**src/rtl/lp805x_prescgen_if.sv**
```systemverilog
// Bus bundle between the frequency scheduler (master) and the prescaler
// tick generator (slave): index request handshake plus tick/divided-clock outputs.
interface lp805x_prescgen_if;
    logic       enable;
    logic [2:0] index;
    logic       update;
    logic       tick;
    logic       div_out;
    logic [2:0] cur_index;
    logic       pending;
    logic       ack;

    modport master (
        output enable,
        output index,
        output update,
        input  tick,
        input  div_out,
        input  cur_index,
        input  pending,
        input  ack
    );

    modport slave (
        input  enable,
        input  index,
        input  update,
        output tick,
        output div_out,
        output cur_index,
        output pending,
        output ack
    );
endinterface

```
**src/rtl/lp805x_prescgen.sv**
```systemverilog
// Prescaler tick generator: one-cycle tick every 2^(7-index) enabled cycles plus a
// toggling divided clock; index changes are deferred to the next period boundary.
module lp805x_prescgen #(
    parameter int CNT_W = 7
) (
    input  logic                clk,
    input  logic                rst,
    lp805x_prescgen_if.slave    bus
);

    typedef enum logic [1:0] {
        ST_IDLE   = 2'd0,
        ST_RUN    = 2'd1,
        ST_SWITCH = 2'd2
    } state_t;

    localparam logic [CNT_W-1:0] CNT_ZERO = {CNT_W{1'b0}};
    localparam logic [CNT_W-1:0] CNT_ONE  = {{(CNT_W-1){1'b0}}, 1'b1};
    localparam logic [CNT_W:0]   PER_ONE  = {{CNT_W{1'b0}}, 1'b1};

    logic [CNT_W-1:0] cnt_q, cnt_d;
    logic             tick_q, tick_d;
    logic             div_out_q, div_out_d;
    logic [2:0]       cur_index_q, cur_index_d;
    logic             pending_q, pending_d;
    logic [2:0]       pend_idx_q, pend_idx_d;
    logic             ack_q, ack_d;

    state_t           state_s;
    logic [CNT_W:0]   period_s;
    logic [CNT_W:0]   period_m1_s;
    logic             term_s;

    // One extra bit keeps P=128 representable before taking P-1 in CNT_W bits.
    assign period_s    = PER_ONE << (3'd7 - cur_index_q);
    assign period_m1_s = period_s - PER_ONE;
    assign term_s      = (cnt_q == period_m1_s[CNT_W-1:0]);

    // Operating mode decoded from enable and the pending-request flag.
    always_comb begin
        state_s = ST_IDLE;
        if (!bus.enable) begin
            state_s = ST_IDLE;
        end else if (pending_q) begin
            state_s = ST_SWITCH;
        end else begin
            state_s = ST_RUN;
        end
    end

    // Next-state logic for counter, tick, divided clock and index handshake.
    always_comb begin
        cnt_d       = cnt_q;
        tick_d      = 1'b0;
        div_out_d   = div_out_q;
        cur_index_d = cur_index_q;
        pending_d   = pending_q;
        pend_idx_d  = pend_idx_q;
        ack_d       = 1'b0;
        case (state_s)
            ST_IDLE: begin
                // No period in flight that could be truncated, so apply at once.
                if (bus.update) begin
                    cur_index_d = bus.index;
                    cnt_d       = CNT_ZERO;
                    pending_d   = 1'b0;
                    ack_d       = 1'b1;
                end else begin
                    cnt_d = cnt_q;
                end
            end
            ST_RUN, ST_SWITCH: begin
                if (term_s) begin
                    cnt_d     = CNT_ZERO;
                    tick_d    = 1'b1;
                    div_out_d = ~div_out_q;
                    if (bus.update) begin
                        cur_index_d = bus.index;
                        pending_d   = 1'b0;
                        ack_d       = 1'b1;
                    end else if (state_s == ST_SWITCH) begin
                        cur_index_d = pend_idx_q;
                        pending_d   = 1'b0;
                        ack_d       = 1'b1;
                    end else begin
                        cur_index_d = cur_index_q;
                    end
                end else begin
                    cnt_d = cnt_q + CNT_ONE;
                    // Last request wins; it is held until the period boundary.
                    if (bus.update) begin
                        pend_idx_d = bus.index;
                        pending_d  = 1'b1;
                    end else begin
                        pend_idx_d = pend_idx_q;
                    end
                end
            end
            default: begin
                cnt_d     = CNT_ZERO;
                pending_d = 1'b0;
            end
        endcase
    end

    // State registers with synchronous reset taking priority over all inputs.
    always_ff @(posedge clk) begin
        if (rst) begin
            cnt_q       <= CNT_ZERO;
            tick_q      <= 1'b0;
            div_out_q   <= 1'b0;
            cur_index_q <= 3'd0;
            pending_q   <= 1'b0;
            pend_idx_q  <= 3'd0;
            ack_q       <= 1'b0;
        end else begin
            cnt_q       <= cnt_d;
            tick_q      <= tick_d;
            div_out_q   <= div_out_d;
            cur_index_q <= cur_index_d;
            pending_q   <= pending_d;
            pend_idx_q  <= pend_idx_d;
            ack_q       <= ack_d;
        end
    end

    assign bus.tick      = tick_q;
    assign bus.div_out   = div_out_q;
    assign bus.cur_index = cur_index_q;
    assign bus.pending   = pending_q;
    assign bus.ack       = ack_q;

endmodule
```
**src/flat_wrapper.sv**
```systemverilog
// flat-port wrapper written by rule: the top's interface ports become plain ports
module lp805x_prescgen_flat 
#(
    parameter int CNT_W = 7
)
  (clk, rst, bus_enable, bus_index, bus_update, bus_tick, bus_div_out, bus_cur_index, bus_pending, bus_ack);
  lp805x_prescgen_if bus_i ();
  input  logic clk;
  input  logic rst;
  input wire logic [$bits(bus_i.enable)-1:0] bus_enable;
  input wire logic [$bits(bus_i.index)-1:0] bus_index;
  input wire logic [$bits(bus_i.update)-1:0] bus_update;
  output wire logic [$bits(bus_i.tick)-1:0] bus_tick;
  output wire logic [$bits(bus_i.div_out)-1:0] bus_div_out;
  output wire logic [$bits(bus_i.cur_index)-1:0] bus_cur_index;
  output wire logic [$bits(bus_i.pending)-1:0] bus_pending;
  output wire logic [$bits(bus_i.ack)-1:0] bus_ack;
  assign bus_i.enable = bus_enable;
  assign bus_i.index = bus_index;
  assign bus_i.update = bus_update;
  assign bus_tick = bus_i.tick;
  assign bus_div_out = bus_i.div_out;
  assign bus_cur_index = bus_i.cur_index;
  assign bus_pending = bus_i.pending;
  assign bus_ack = bus_i.ack;
  lp805x_prescgen #(.CNT_W(CNT_W)) u_core (.clk(clk), .rst(rst), .bus(bus_i));
endmodule
```
**config.mk**
```make
export PLATFORM = ihp-sg13g2
export DESIGN_NAME = lp805x_prescgen_flat
export DESIGN_NICKNAME = d
export VERILOG_FILES = /design/src/rtl/lp805x_prescgen_if.sv /design/src/rtl/lp805x_prescgen.sv /design/src/flat_wrapper.sv
export SDC_FILE = /design/constraint.sdc
export NUM_CORES = 1
export LEC_CHECK = 0
export BUFFER_PORTS_ARGS = -buffer_cell sg13g2_buf_2
export CAP_MARGIN = 20
export CORE_MARGIN = 24
export CORE_UTILIZATION = 35
export CTS_CLUSTER_SIZE = 8
export DETAILED_ROUTE_END_ITERATION = 8
export PLACE_DENSITY = 0.64
export SLEW_MARGIN = 20
export SYNTH_ARGS = -nofsm -noshare
export SYNTH_HDL_FRONTEND = slang
export SYNTH_SLANG_ARGS = --single-unit
```
**constraint.sdc**
```tcl
create_clock -name clk -period 1.5 [get_ports clk]
set_input_delay 0.3 -clock clk [delete_from_list [all_inputs] [get_ports clk]]
set_output_delay 0.3 -clock clk [all_outputs]
set_load 0.01 [all_outputs]
```
### Word level (Yosys, flattened, before mapping)

Cells that the tools add are included.

| word-level totals | value |
|---|---|
| output and inout bits | 7 |
| word-level logic and storage cells | 51 |
| register bits after elaboration | 17 |

| cells by class | value |
|---|---|
| bitwise gates (word level) | 3 |
| reductions and logical operators | 8 |
| eq/ne operators | 7 |
| muxes and demuxes | 22 |
| add/subtract/negate cells | 3 |
| shift-type cells | 1 |

Operators with widths:

| operator | count |
|---|---|
| $mux W7 | 2 |
| $pmux W7 S2 | 1 |
| $mux W3 | 4 |
| $mux W1 | 10 |
| $add A7 B1 Y7 const B | 1 |
| $eq A7 B7 Y1 | 1 |
| $shl A1 B3 Y7 const A | 1 |
| $sub A7 B1 Y7 const B | 1 |
| $ne A3 B2 Y1 const B | 2 |
| $pmux W3 S2 | 1 |
| $reduce_and A3 Y1 | 2 |
| $mux W2 | 2 |
| $pmux W1 S2 | 2 |
| $reduce_and A4 Y1 | 1 |
| $reduce_or A2 Y1 | 2 |
| $not A1 Y1 | 3 |
| $sub A3 B3 Y3 const A | 1 |
| $eq A2 B1 Y1 const B | 1 |
| $eq A2 B2 Y1 const B | 1 |
| $logic_not A2 Y1 | 1 |
| $ne A2 B1 Y1 const B | 1 |
| $ne A2 B2 Y1 const B | 1 |
| $reduce_and A2 Y1 | 1 |
| $reduce_bool A2 Y1 | 1 |

### Depth between registers and ports, before layout

Gate-level depths: netlist of run 1.

| depth | value |
|---|---|
| word-level depth | 7 |
| gate-level depth with buffers | 7 |
| depth with buffers taken out | 6 |

### Least setup slack after synthesis of run 1

No wires, ideal clock.

| timing path | value |
|---|---|
| path type | flip-flop to flip-flop |
| start | reg u_core.cnt_q[2] |
| end | reg u_core.cur_index_q[2], in the netlist u_core.bus.cur_index[2] |
| cell stages (with the launch flop) | 8 |
| setup slack | 0.148 ns |
| data required time | 1.362 ns |
| arrival time | 1.214 ns |
| clock period less this slack | 1.352 ns |
| buffers on the path | 1 |
| cell sequence | dfrbpq_1 > nand4_1 > a221oi_1 > a221oi_1 > or3_1 > buf_4 > or2_1 > a221oi_1 |

| on the way | value |
|---|---|
| cells in the longest elaborated chain, start to end | 3 |

Ends and longest elaborated chain:

| element | line | text |
|---|---|---|
| start: declaration | lp805x_prescgen.sv:21 | `logic [CNT_W-1:0] cnt_q, cnt_d;` |
| start signal: assignment | lp805x_prescgen.sv:117 | `cnt_q <= cnt_d;` |
| $eq A7 B7 Y1 | lp805x_prescgen.sv:37 | `assign term_s = (cnt_q == period_m1_s[CNT_W-1:0]);` |
| $ne A2 B1 Y1 (no line) | -- |  |
| $reduce_and A4 Y1 (no line) | -- |  |
| end signal: assignment | lp805x_prescgen.sv:120 | `cur_index_q <= cur_index_d;` |
| end: declaration | lp805x_prescgen.sv:24 | `logic [2:0] cur_index_q, cur_index_d;` |

No other way between the ends.
A chain may end at the register's enable or synchronous reset.

### Worst setup path after layout of run 1

| timing path | value |
|---|---|
| start | reg u_core.cnt_q[1] |
| end | reg u_core.cur_index_q[2], in the netlist u_core.bus.cur_index[2] |

Same word-level chain as after synthesis.

==> reports/metrics.sh, run 1 <==
CELLPOWERDENSITY_nW_PER_UM2=456
GP_CONGESTION=0.468
START_KIND='register'
CLOCK_BUFFERS_CREATED_BY_TRITONCTS=5
FINAL_CELL_MIX='sg13g2_dfrbpq_1 (17), sg13g2_tiehi (17), sg13g2_nor2_1 (15), sg13g2_buf_2 (14), sg13g2_inv_1 (12)'
WORST_HOLD_STARTPOINT='u_core.bus.div_out'
MAIN_COMBINATIONAL_CELL_FAMILY_BY_AREA_AFTER_SYNTHESIS='simple AND/OR/NAND/NOR gates'
MUXSHAREOFSYNTHAREA_PCT=3.01
FINALWORSTSETUPSLACK_NS=0.124
CORE_REGION_AREA_UM2=4870
DP_HPWL_UM=2570
CLOCK_SINK_COUNT=17
POST_SYNTH_INST_COUNT=122
GRT_MAX_DEGREE=9
CRITPATHKIND='reg -> reg'
FINALCRITPERIODSHARE_PCT=91.7
DESIGN_AREA_UM2=2150
SIMPLE_GATE_SHARE_OF_THE_SYNTHESIZED_AREA_PCT=27.8
PORT_BUFFERS=13
LAUNCH_INSTANCE_OF_THE_WORST_REGISTER_TO_REGISTER_PATH='u_core.cnt_q[1]'
WORSTMARGINPINSLEW_NS=0.231
MAXCLOCKFREQUENCY_MHz=727
FINAL_NETS=168
REGTOREGENDPOINT='u_core.bus.cur_index[2]'
RSZ_0062_RAISED_AFTER_GLOBAL_ROUTING='true'
GRT_PASS1_WL_UM=5530
FINAL_HOLD_VIOL_COUNT=0
ANTENNA_VIOLATING_NETS_POST_ROUTE=0
DRT_FIRST_ITER_VIOLATIONS=121
TIMING.CRITICAL_PATH.ARRIVAL_NS=1.42
TIMING_MAX_TRANSITION_VIOLATIONS_FINAL=0
PLACEMENT.SETUP.WORST_SLACK_NS=0.154
SYNTH_XOR_XNOR_AREA_SHARE_PCT=1.61
AVGVIACOUNTPERCELL=5.66
GRT_USAGE_PCT=3.56
DIODES=0
VIAS=917
SYNTH_WARNINGS=1
GRT_ANTENNA_BEFORE_REPAIR=0
NUMBER_OF_H_TREE_LEVELS=2
DIE_AREA_UM2=14400
CELLLEAKAGEPOWER_nW=171
SYNTH.DISTINCT_CELLS=24
SYNTH_TOP_CELL_BY_AREA='sg13g2_dfrbpq_1'
POST-ROUTE-UTIL_PCT=44.1
DRIVE_GT1_SHARE_PCT=11.7
GRT_OVERFLOW_TOTAL=0
INSERTION_DELAY_NS=0.19
MAX_FANOUT_VIOLATION_COUNT=0
SEQUENTIAL_CELL_AREA_UM2=833
TAP_CELL_COUNT=0
WHS_ENDPOINT='u_core.bus.div_out'
PLACEMENT.CELL_AREA_UM2=2060
CTS_TREE='done'
YOSYSSEQAREASHARE_PCT=46.1
SYNTH_AREA_UM2=1810
CRITICAL_PATH_PEAK_FANOUT=7
TNS_NS=0
POST_SYNTH_MAIN_AREA_CONTRIBUTORS='sg13g2_dfrbpq_1 (46%), sg13g2_nor2_1 (6.0%), sg13g2_nor3_1 (5.0%)'
CLK_PIN_SLEW_WORST_PATHS_NS=0.04
BOUNDARYPINS=14
WORSTHOLDPATHTYPE='reg -> reg'
SETUP_VIOL=0
FILLERS=332
POST-CTS-SETUP-BUFFERS=0
SYNTH_AREA_PER_CELL_UM2=14.8
YS_SEQ_ELEMENTS=17
FINCLKSKEW_NS=0.00691
DIEHEIGHT_UM=120
RESIDUAL_DRC=0
TIMING.CRITICAL_PATH.REQUIRED_NS=1.55
OUTCOME='completed'
SYNTH_COMPOUND_GATE_AREA_SHARE_PCT=16.0
AVERAGE_DETAILED_ROUTED_WIRE_LENGTH_PER_INSTANCE_UM=19.9
MAXCAPVIOLCOUNT=0
SLEW-LIMIT-HEADROOM_PCT=90.8
REG2REG_DEPTH=6
START_UTIL_PCT=37.1
HORIZONTAL_EXTENT_OF_THE_DIE_UM=120
POST-SYNTH-TOP-AREA-FRACTION_PCT=46.1
HOLD_PATH_DEPTH=2
IR_DROP_mV=3.21
AREA_TAKEN_BY_MULTI_INPUT_LOGIC_GATES_UM2=875
CRITPATHCAPTURETYPE='register'
CLOCK_TREE_BUFFER_DEPTH=2
ROOT_BUFFER='sg13g2_buf_4'
AREA_GROWTH_SYN_TO_LAYOUT_PCT=18.8
FIRSTDRTPASSITERS=4
WORST-R2R-SETUP-SLACK_NS=0.12
NUMBER_OF_GLOBAL_ROUTE_VIAS_BEFORE_REPAIR=957
POST_LAYOUT_MIN_PERIOD_NS=1.38
ROUTE.FINAL.WIRE_LENGTH_UM=3220
NUM_ROWS=18
-- cells by family (layout without fill, tap and decap cells) --
logic type,count (synthesis),count (layout)
mux,3,3
compound gates,27,27
xor+xnor,2,2
simple gates,58,58
other cells,1,17
buf+inv,14,38
flops,17,17
-- critical path, cell delays in order (launching register included) --
cell and delay, ns:
sg13g2_dfrbpq_1 0.25, sg13g2_nand4_1 0.18, sg13g2_a221oi_1 0.16, sg13g2_a221oi_1 0.15
sg13g2_or3_1 0.19, sg13g2_or2_1 0.15, sg13g2_a221oi_1 0.15
-- stage by stage --
step                      std cells  hold WS (ns)  power (mW)
after CTS                       162         0.323       0.990
after detailed placement        154         0.314       0.746
after global routing            162         0.330        1.03
after floorplan                 138         0.308       0.718
final                           162         0.325       0.979
after global placement          154         0.310       0.745
-- flip-flops by register name, summed over array words and instances, names as in the netlist --
signal                flops
u_core.bus.ack            1
u_core.bus.cur_index      3
u_core.bus.div_out        1
u_core.bus.pending        1
u_core.bus.tick           1
u_core.cnt_q              7
u_core.pend_idx_q         3
-- cell usage after synthesis --
cell type / instances
sg13g2_buf_4: 1
sg13g2_inv_1: 9
sg13g2_mux2_1: 3
sg13g2_nor2b_1: 8
sg13g2_or3_1: 1
sg13g2_buf_1: 4
sg13g2_a221oi_1: 4
sg13g2_dfrbpq_1: 17
sg13g2_nand3_1: 2
sg13g2_and2_1: 4
sg13g2_nand2b_1: 2
sg13g2_o21ai_1: 5
sg13g2_nand4_1: 2
sg13g2_a21oi_1: 9
sg13g2_nand2_1: 7
sg13g2_nand3b_1: 1
sg13g2_nor3_1: 10
sg13g2_a21o_1: 3
sg13g2_tiehi: 1
sg13g2_a22oi_1: 6
sg13g2_xnor2_1: 2
sg13g2_nor4_1: 3
sg13g2_nor2_1: 15
sg13g2_or2_1: 3
-- where the power goes --
group,internal (mW),switching [mW]
combinational,0.0398,0.0480
clock,0.128,0.111
sequential,0.637,0.0148
-- metal layers --
| metal | up-vias | share of wire [%] | global-route usage (%) | wire length [um] |
|---|---|---|---|---|
| Metal5 | - | 0 | 0 | 0 |
| Metal2 | 398 | 54 | 8.53 | 1740 |
| Metal3 | 16 | 44 | 6.01 | 1410 |
| Metal1 | 503 | - | - | - |
| Metal4 | 0 | 2.0 | 0 | 66 |
-- worst max-delay path by stage --
| stage | startpoint | to | slack (ns) |
|---|---|---|---|
| after floorplan | u_core.cnt_q[2] | u_core.bus.cur_index[2] | 0.15 |
| after global placement | u_core.cnt_q[2] | u_core.bus.cur_index[2] | 0.19 |
| after detailed placement | u_core.bus.cur_index[0] | u_core.cnt_q[6] | 0.15 |
| after CTS | u_core.bus.cur_index[0] | u_core.cnt_q[6] | 0.13 |
| after global routing | u_core.cnt_q[2] | u_core.bus.cur_index[2] | -0.0005 |
| final | u_core.cnt_q[1] | u_core.bus.cur_index[2] | 0.12 |
-- what timing repair did --
| item | CTS | global route |
|---|---|---|
| hold buffers | 0 | 0 |
| gates resized for setup | 0 | 1 |
| setup endpoints to repair | 0 | 2 |
-- cell type report --
| cell class | instances | share of cell area [%] |
|---|---|---|
| multi-input combinational | 90 | 40.7 |
| timing repair buffer | 21 | 8.28 |
| sequential | 17 | 38.8 |
| tie | 17 | 5.75 |
| inverter | 9 | 2.28 |
| clock buffer | 5 | 3.38 |
| clock inverter | 3 | 0.761 |
Power figures use the tool's default switching activity.
==> inputs of run 2 (changes only) <==
--- a/config.mk
+++ b/config.mk
@@ -5,13 +5,13 @@
 export SDC_FILE = /design/constraint.sdc
 export NUM_CORES = 1
 export LEC_CHECK = 0
-export BUFFER_PORTS_ARGS = -buffer_cell sg13g2_buf_2
 export CAP_MARGIN = 20
 export CORE_MARGIN = 24
 export CORE_UTILIZATION = 35
 export CTS_CLUSTER_SIZE = 8
 export DETAILED_ROUTE_END_ITERATION = 8
-export PLACE_DENSITY = 0.64
+export DONT_BUFFER_PORTS = 1
+export PLACE_DENSITY = 0.61
 export SLEW_MARGIN = 20
 export SYNTH_ARGS = -nofsm -noshare
 export SYNTH_HDL_FRONTEND = slang
==> constraint.sdc (replaced) <==
create_clock -name clk -period 1.75 [get_ports clk]
set_input_delay 0.35 -clock clk [delete_from_list [all_inputs] [get_ports clk]]
set_output_delay 0.35 -clock clk [all_outputs]
set_load 0.01 [all_outputs]
==> run 2 against run 1 <==
- non-clock buffer count down 19
- worst setup slack better by 0.15 ns
- count of clock-buffer cells in the layout is the same
- routed wire length decreased by 3.5%
- design area decreased by 7.6%
- register-to-register slack gained 0.15 ns
- clock skew shrank 0.0018 ns
- final cell count fell by 12%
- hold slack got worse by 0.11 ns
- combinational power shrank 37%
- largest cell class unchanged
==> reports/metrics.sh, run 2 (same netlist as run 1, synthesis figures left out) <==
OUTCOME='completed'
PART_OF_THE_POWER_IN_REGISTERS_PCT=68.6
AVGVIACOUNTPERCELL=6.13
GRT_MAX_DEGREE=21
GRT_ANTENNA_BEFORE_REPAIR=0
REGTOREGENDPOINT='u_core.bus.cur_index[2]'
METAL4_WIRELENGTH_UM=92
POST_CTS.RESIZED_INSTANCES=0
SETUP_VIOL=0
DIE_AREA_UM2=14400
DP_HPWL_UM=2360
SLEW-LIMIT-HEADROOM_PCT=90.5
FINAL_CELL_MIX='sg13g2_dfrbpq_1 (17), sg13g2_tiehi (17), sg13g2_nor2_1 (15), sg13g2_inv_1 (12), sg13g2_nor3_1 (10)'
CLOCK_BUFFERS_CREATED_BY_TRITONCTS=5
CLOCK_SINK_COUNT=17
NUMBER_OF_GLOBAL_ROUTE_VIAS_BEFORE_REPAIR=909
SHARE_COMB_OF_TOTAL_POWER_PCT=6.8
ROOT_BUFFER='sg13g2_buf_4'
DIEHEIGHT_UM=120
CLOCK_TREE_BUFFER_DEPTH=2
CORE_REGION_AREA_UM2=4870
TIMING_MAX_TRANSITION_VIOLATIONS_FINAL=0
AREA_GROWTH_SYN_TO_LAYOUT_PCT=9.74
CLK_PIN_SLEW_WORST_PATHS_NS=0.04
CRITPATHCAPTURETYPE='register'
GRT_PASS1_WL_UM=5430
FINAL_HOLD_VIOL_COUNT=0
ANTENNA_VIOLATING_NETS_POST_ROUTE=0
AVERAGE_DETAILED_ROUTED_WIRE_LENGTH_PER_INSTANCE_UM=21.7
LAUNCH_INSTANCE_OF_THE_WORST_REGISTER_TO_REGISTER_PATH='u_core.cnt_q[1]'
POST_LAYOUT_MIN_PERIOD_NS=1.48
START_UTIL_PCT=37.1
FINALCRITPERIODSHARE_PCT=84.5
INSERTION_DELAY_NS=0.18
CELLPOWERDENSITY_nW_PER_UM2=412
TNS_NS=0
TIMING.CRITICAL_PATH.REQUIRED_NS=1.79
LARGEST_REGISTER_FF_COUNT=7
CRITICAL_PATH_PEAK_FANOUT=7
CRITPATHKIND='reg -> reg'
TAP_CELL_COUNT=0
REGISTER_RANKED_FIRST_BY_FLIP_FLOP_COUNT='u_core.cnt_q'
START_KIND='register'
CTS_TREE='done'
GRT_OVERFLOW_TOTAL=0
POST-CTS-SETUP-BUFFERS=0
METAL2_LENGTH_UM=1650
P_INT_uW=681
TOTAL_SWITCHING_POWER_uW=136
FRACTION_OF_POWER_CONSUMED_BY_THE_CLOCK_NETWORK_PCT=24.6
IR_DROP_mV=2.66
HORIZONTAL_EXTENT_OF_THE_DIE_UM=120
RSZ_0062_RAISED_AFTER_GLOBAL_ROUTING='false'
GRT_USAGE_PCT=3.46
REG2REG_DEPTH=6
FILLERS=309
TIMING.CRITICAL_PATH.ARRIVAL_NS=1.52
GP_CONGESTION=0.458
DRT_FIRST_ITER_VIOLATIONS=60
MAXCLOCKFREQUENCY_MHz=676
CRIT_START='u_core.cnt_q[1]'
CELLLEAKAGEPOWER_nW=185
NUMBER_OF_H_TREE_LEVELS=2
FINAL_NETS=149
NUM_ROWS=18
WORSTMARGINPINSLEW_NS=0.237
DRIVE_GT1_SHARE_PCT=3.50
SW_FRAC_OF_TOTAL_PCT=16.7
BOUNDARYPINS=14
TIMING.HOLD.WS_NS=0.217
METAL3WIRELENGTH_UM=1350
ROUTE.FINAL.WIRE_LENGTH_UM=3110
WORST-R2R-SETUP-SLACK_NS=0.27
FINCLKSKEW_NS=0.00512
PORT_BUFFERS=0
HIGHEST-SIGNAL-LAYER='Metal5'
RESIDUAL_DRC=0
MAXCAPVIOLCOUNT=0
DIODES=0
VIAS=877
ENDPOINT='u_core.bus.cur_index[2]'
HOLD_BUFFERS=0
WORSTHOLDPATHTYPE='in -> reg'
FIRSTDRTPASSITERS=4
MAX_FANOUT_VIOLATION_COUNT=0
run 2: cell count changes in the layout (fill, tap and decap cells not counted):
cell          before  now
sg13g2_buf_1       7    2
sg13g2_buf_2      14    0
run 2: worst min-delay path by stage:
stage,startpoint,cells after the start,to
final,rst,1,u_core.bus.div_out
after global routing,rst,1,u_core.bus.div_out
after CTS,rst,1,u_core.cnt_q[0]
after detailed placement,u_core.cnt_q[3],2,u_core.cnt_q[3]
after global placement,u_core.cnt_q[3],2,u_core.cnt_q[3]
after floorplan,u_core.cnt_q[3],2,u_core.cnt_q[3]
run 2: layer usage:
metal | track usage [%] | vias to the layer above
Metal1 | - | 464
Metal2 | 8.56 | 383
Metal3 | 5.63 | 26
Metal4 | 0 | 4
Metal5 | 0 | -
run 2: layout make-up:
class | instances | area (um^2) | share of cell area [%]
clock buffer | 5 | 72.6 | 3.66
clock inverter | 3 | 16.3 | 0.823
inverter | 9 | 49.0 | 2.47
multi-input combinational | 90 | 875 | 44.1
sequential | 17 | 833 | 42.0
tie | 17 | 123 | 6.22
timing repair buffer | 2 | 14.5 | 0.732
run 2: power groups by stage:
stage | Sequential [mW] | Clock (mW) | Combinational [mW]
after floorplan | 0.563 | 0 | 0.0523
after global placement | 0.567 | 0 | 0.0539
after detailed placement | 0.567 | 0 | 0.0544
after CTS | 0.561 | 0.209 | 0.0547
after global routing | 0.563 | 0.225 | 0.0635
final | 0.561 | 0.201 | 0.0553
run 2: critical path, cell delays in order (launching register included):
cell and delay, ns:
sg13g2_dfrbpq_1 0.25, sg13g2_nand4_1 0.26, sg13g2_a221oi_1 0.19, sg13g2_a221oi_1 0.15, sg13g2_or3_1 0.19, sg13g2_or2_1 0.15
sg13g2_a221oi_1 0.16
run 2: stage by stage:
stage / setup WS (ns) / util (%) / power [mW] / area (um^2) / instances
2_1_floorplan: 0.398 / - / 0.615 / 1920 / 138
3_3_place_gp: 0.310 / 38.9 / 0.621 / 1890 / 135
3_5_place_dp: 0.297 / 38.9 / 0.621 / 1890 / 135
4_1_cts: 0.279 / 40.8 / 0.824 / 1980 / 143
5_1_grt: 0.136 / 40.8 / 0.852 / 1980 / 143
6_report: 0.272 / 40.8 / 0.818 / 1980 / 143
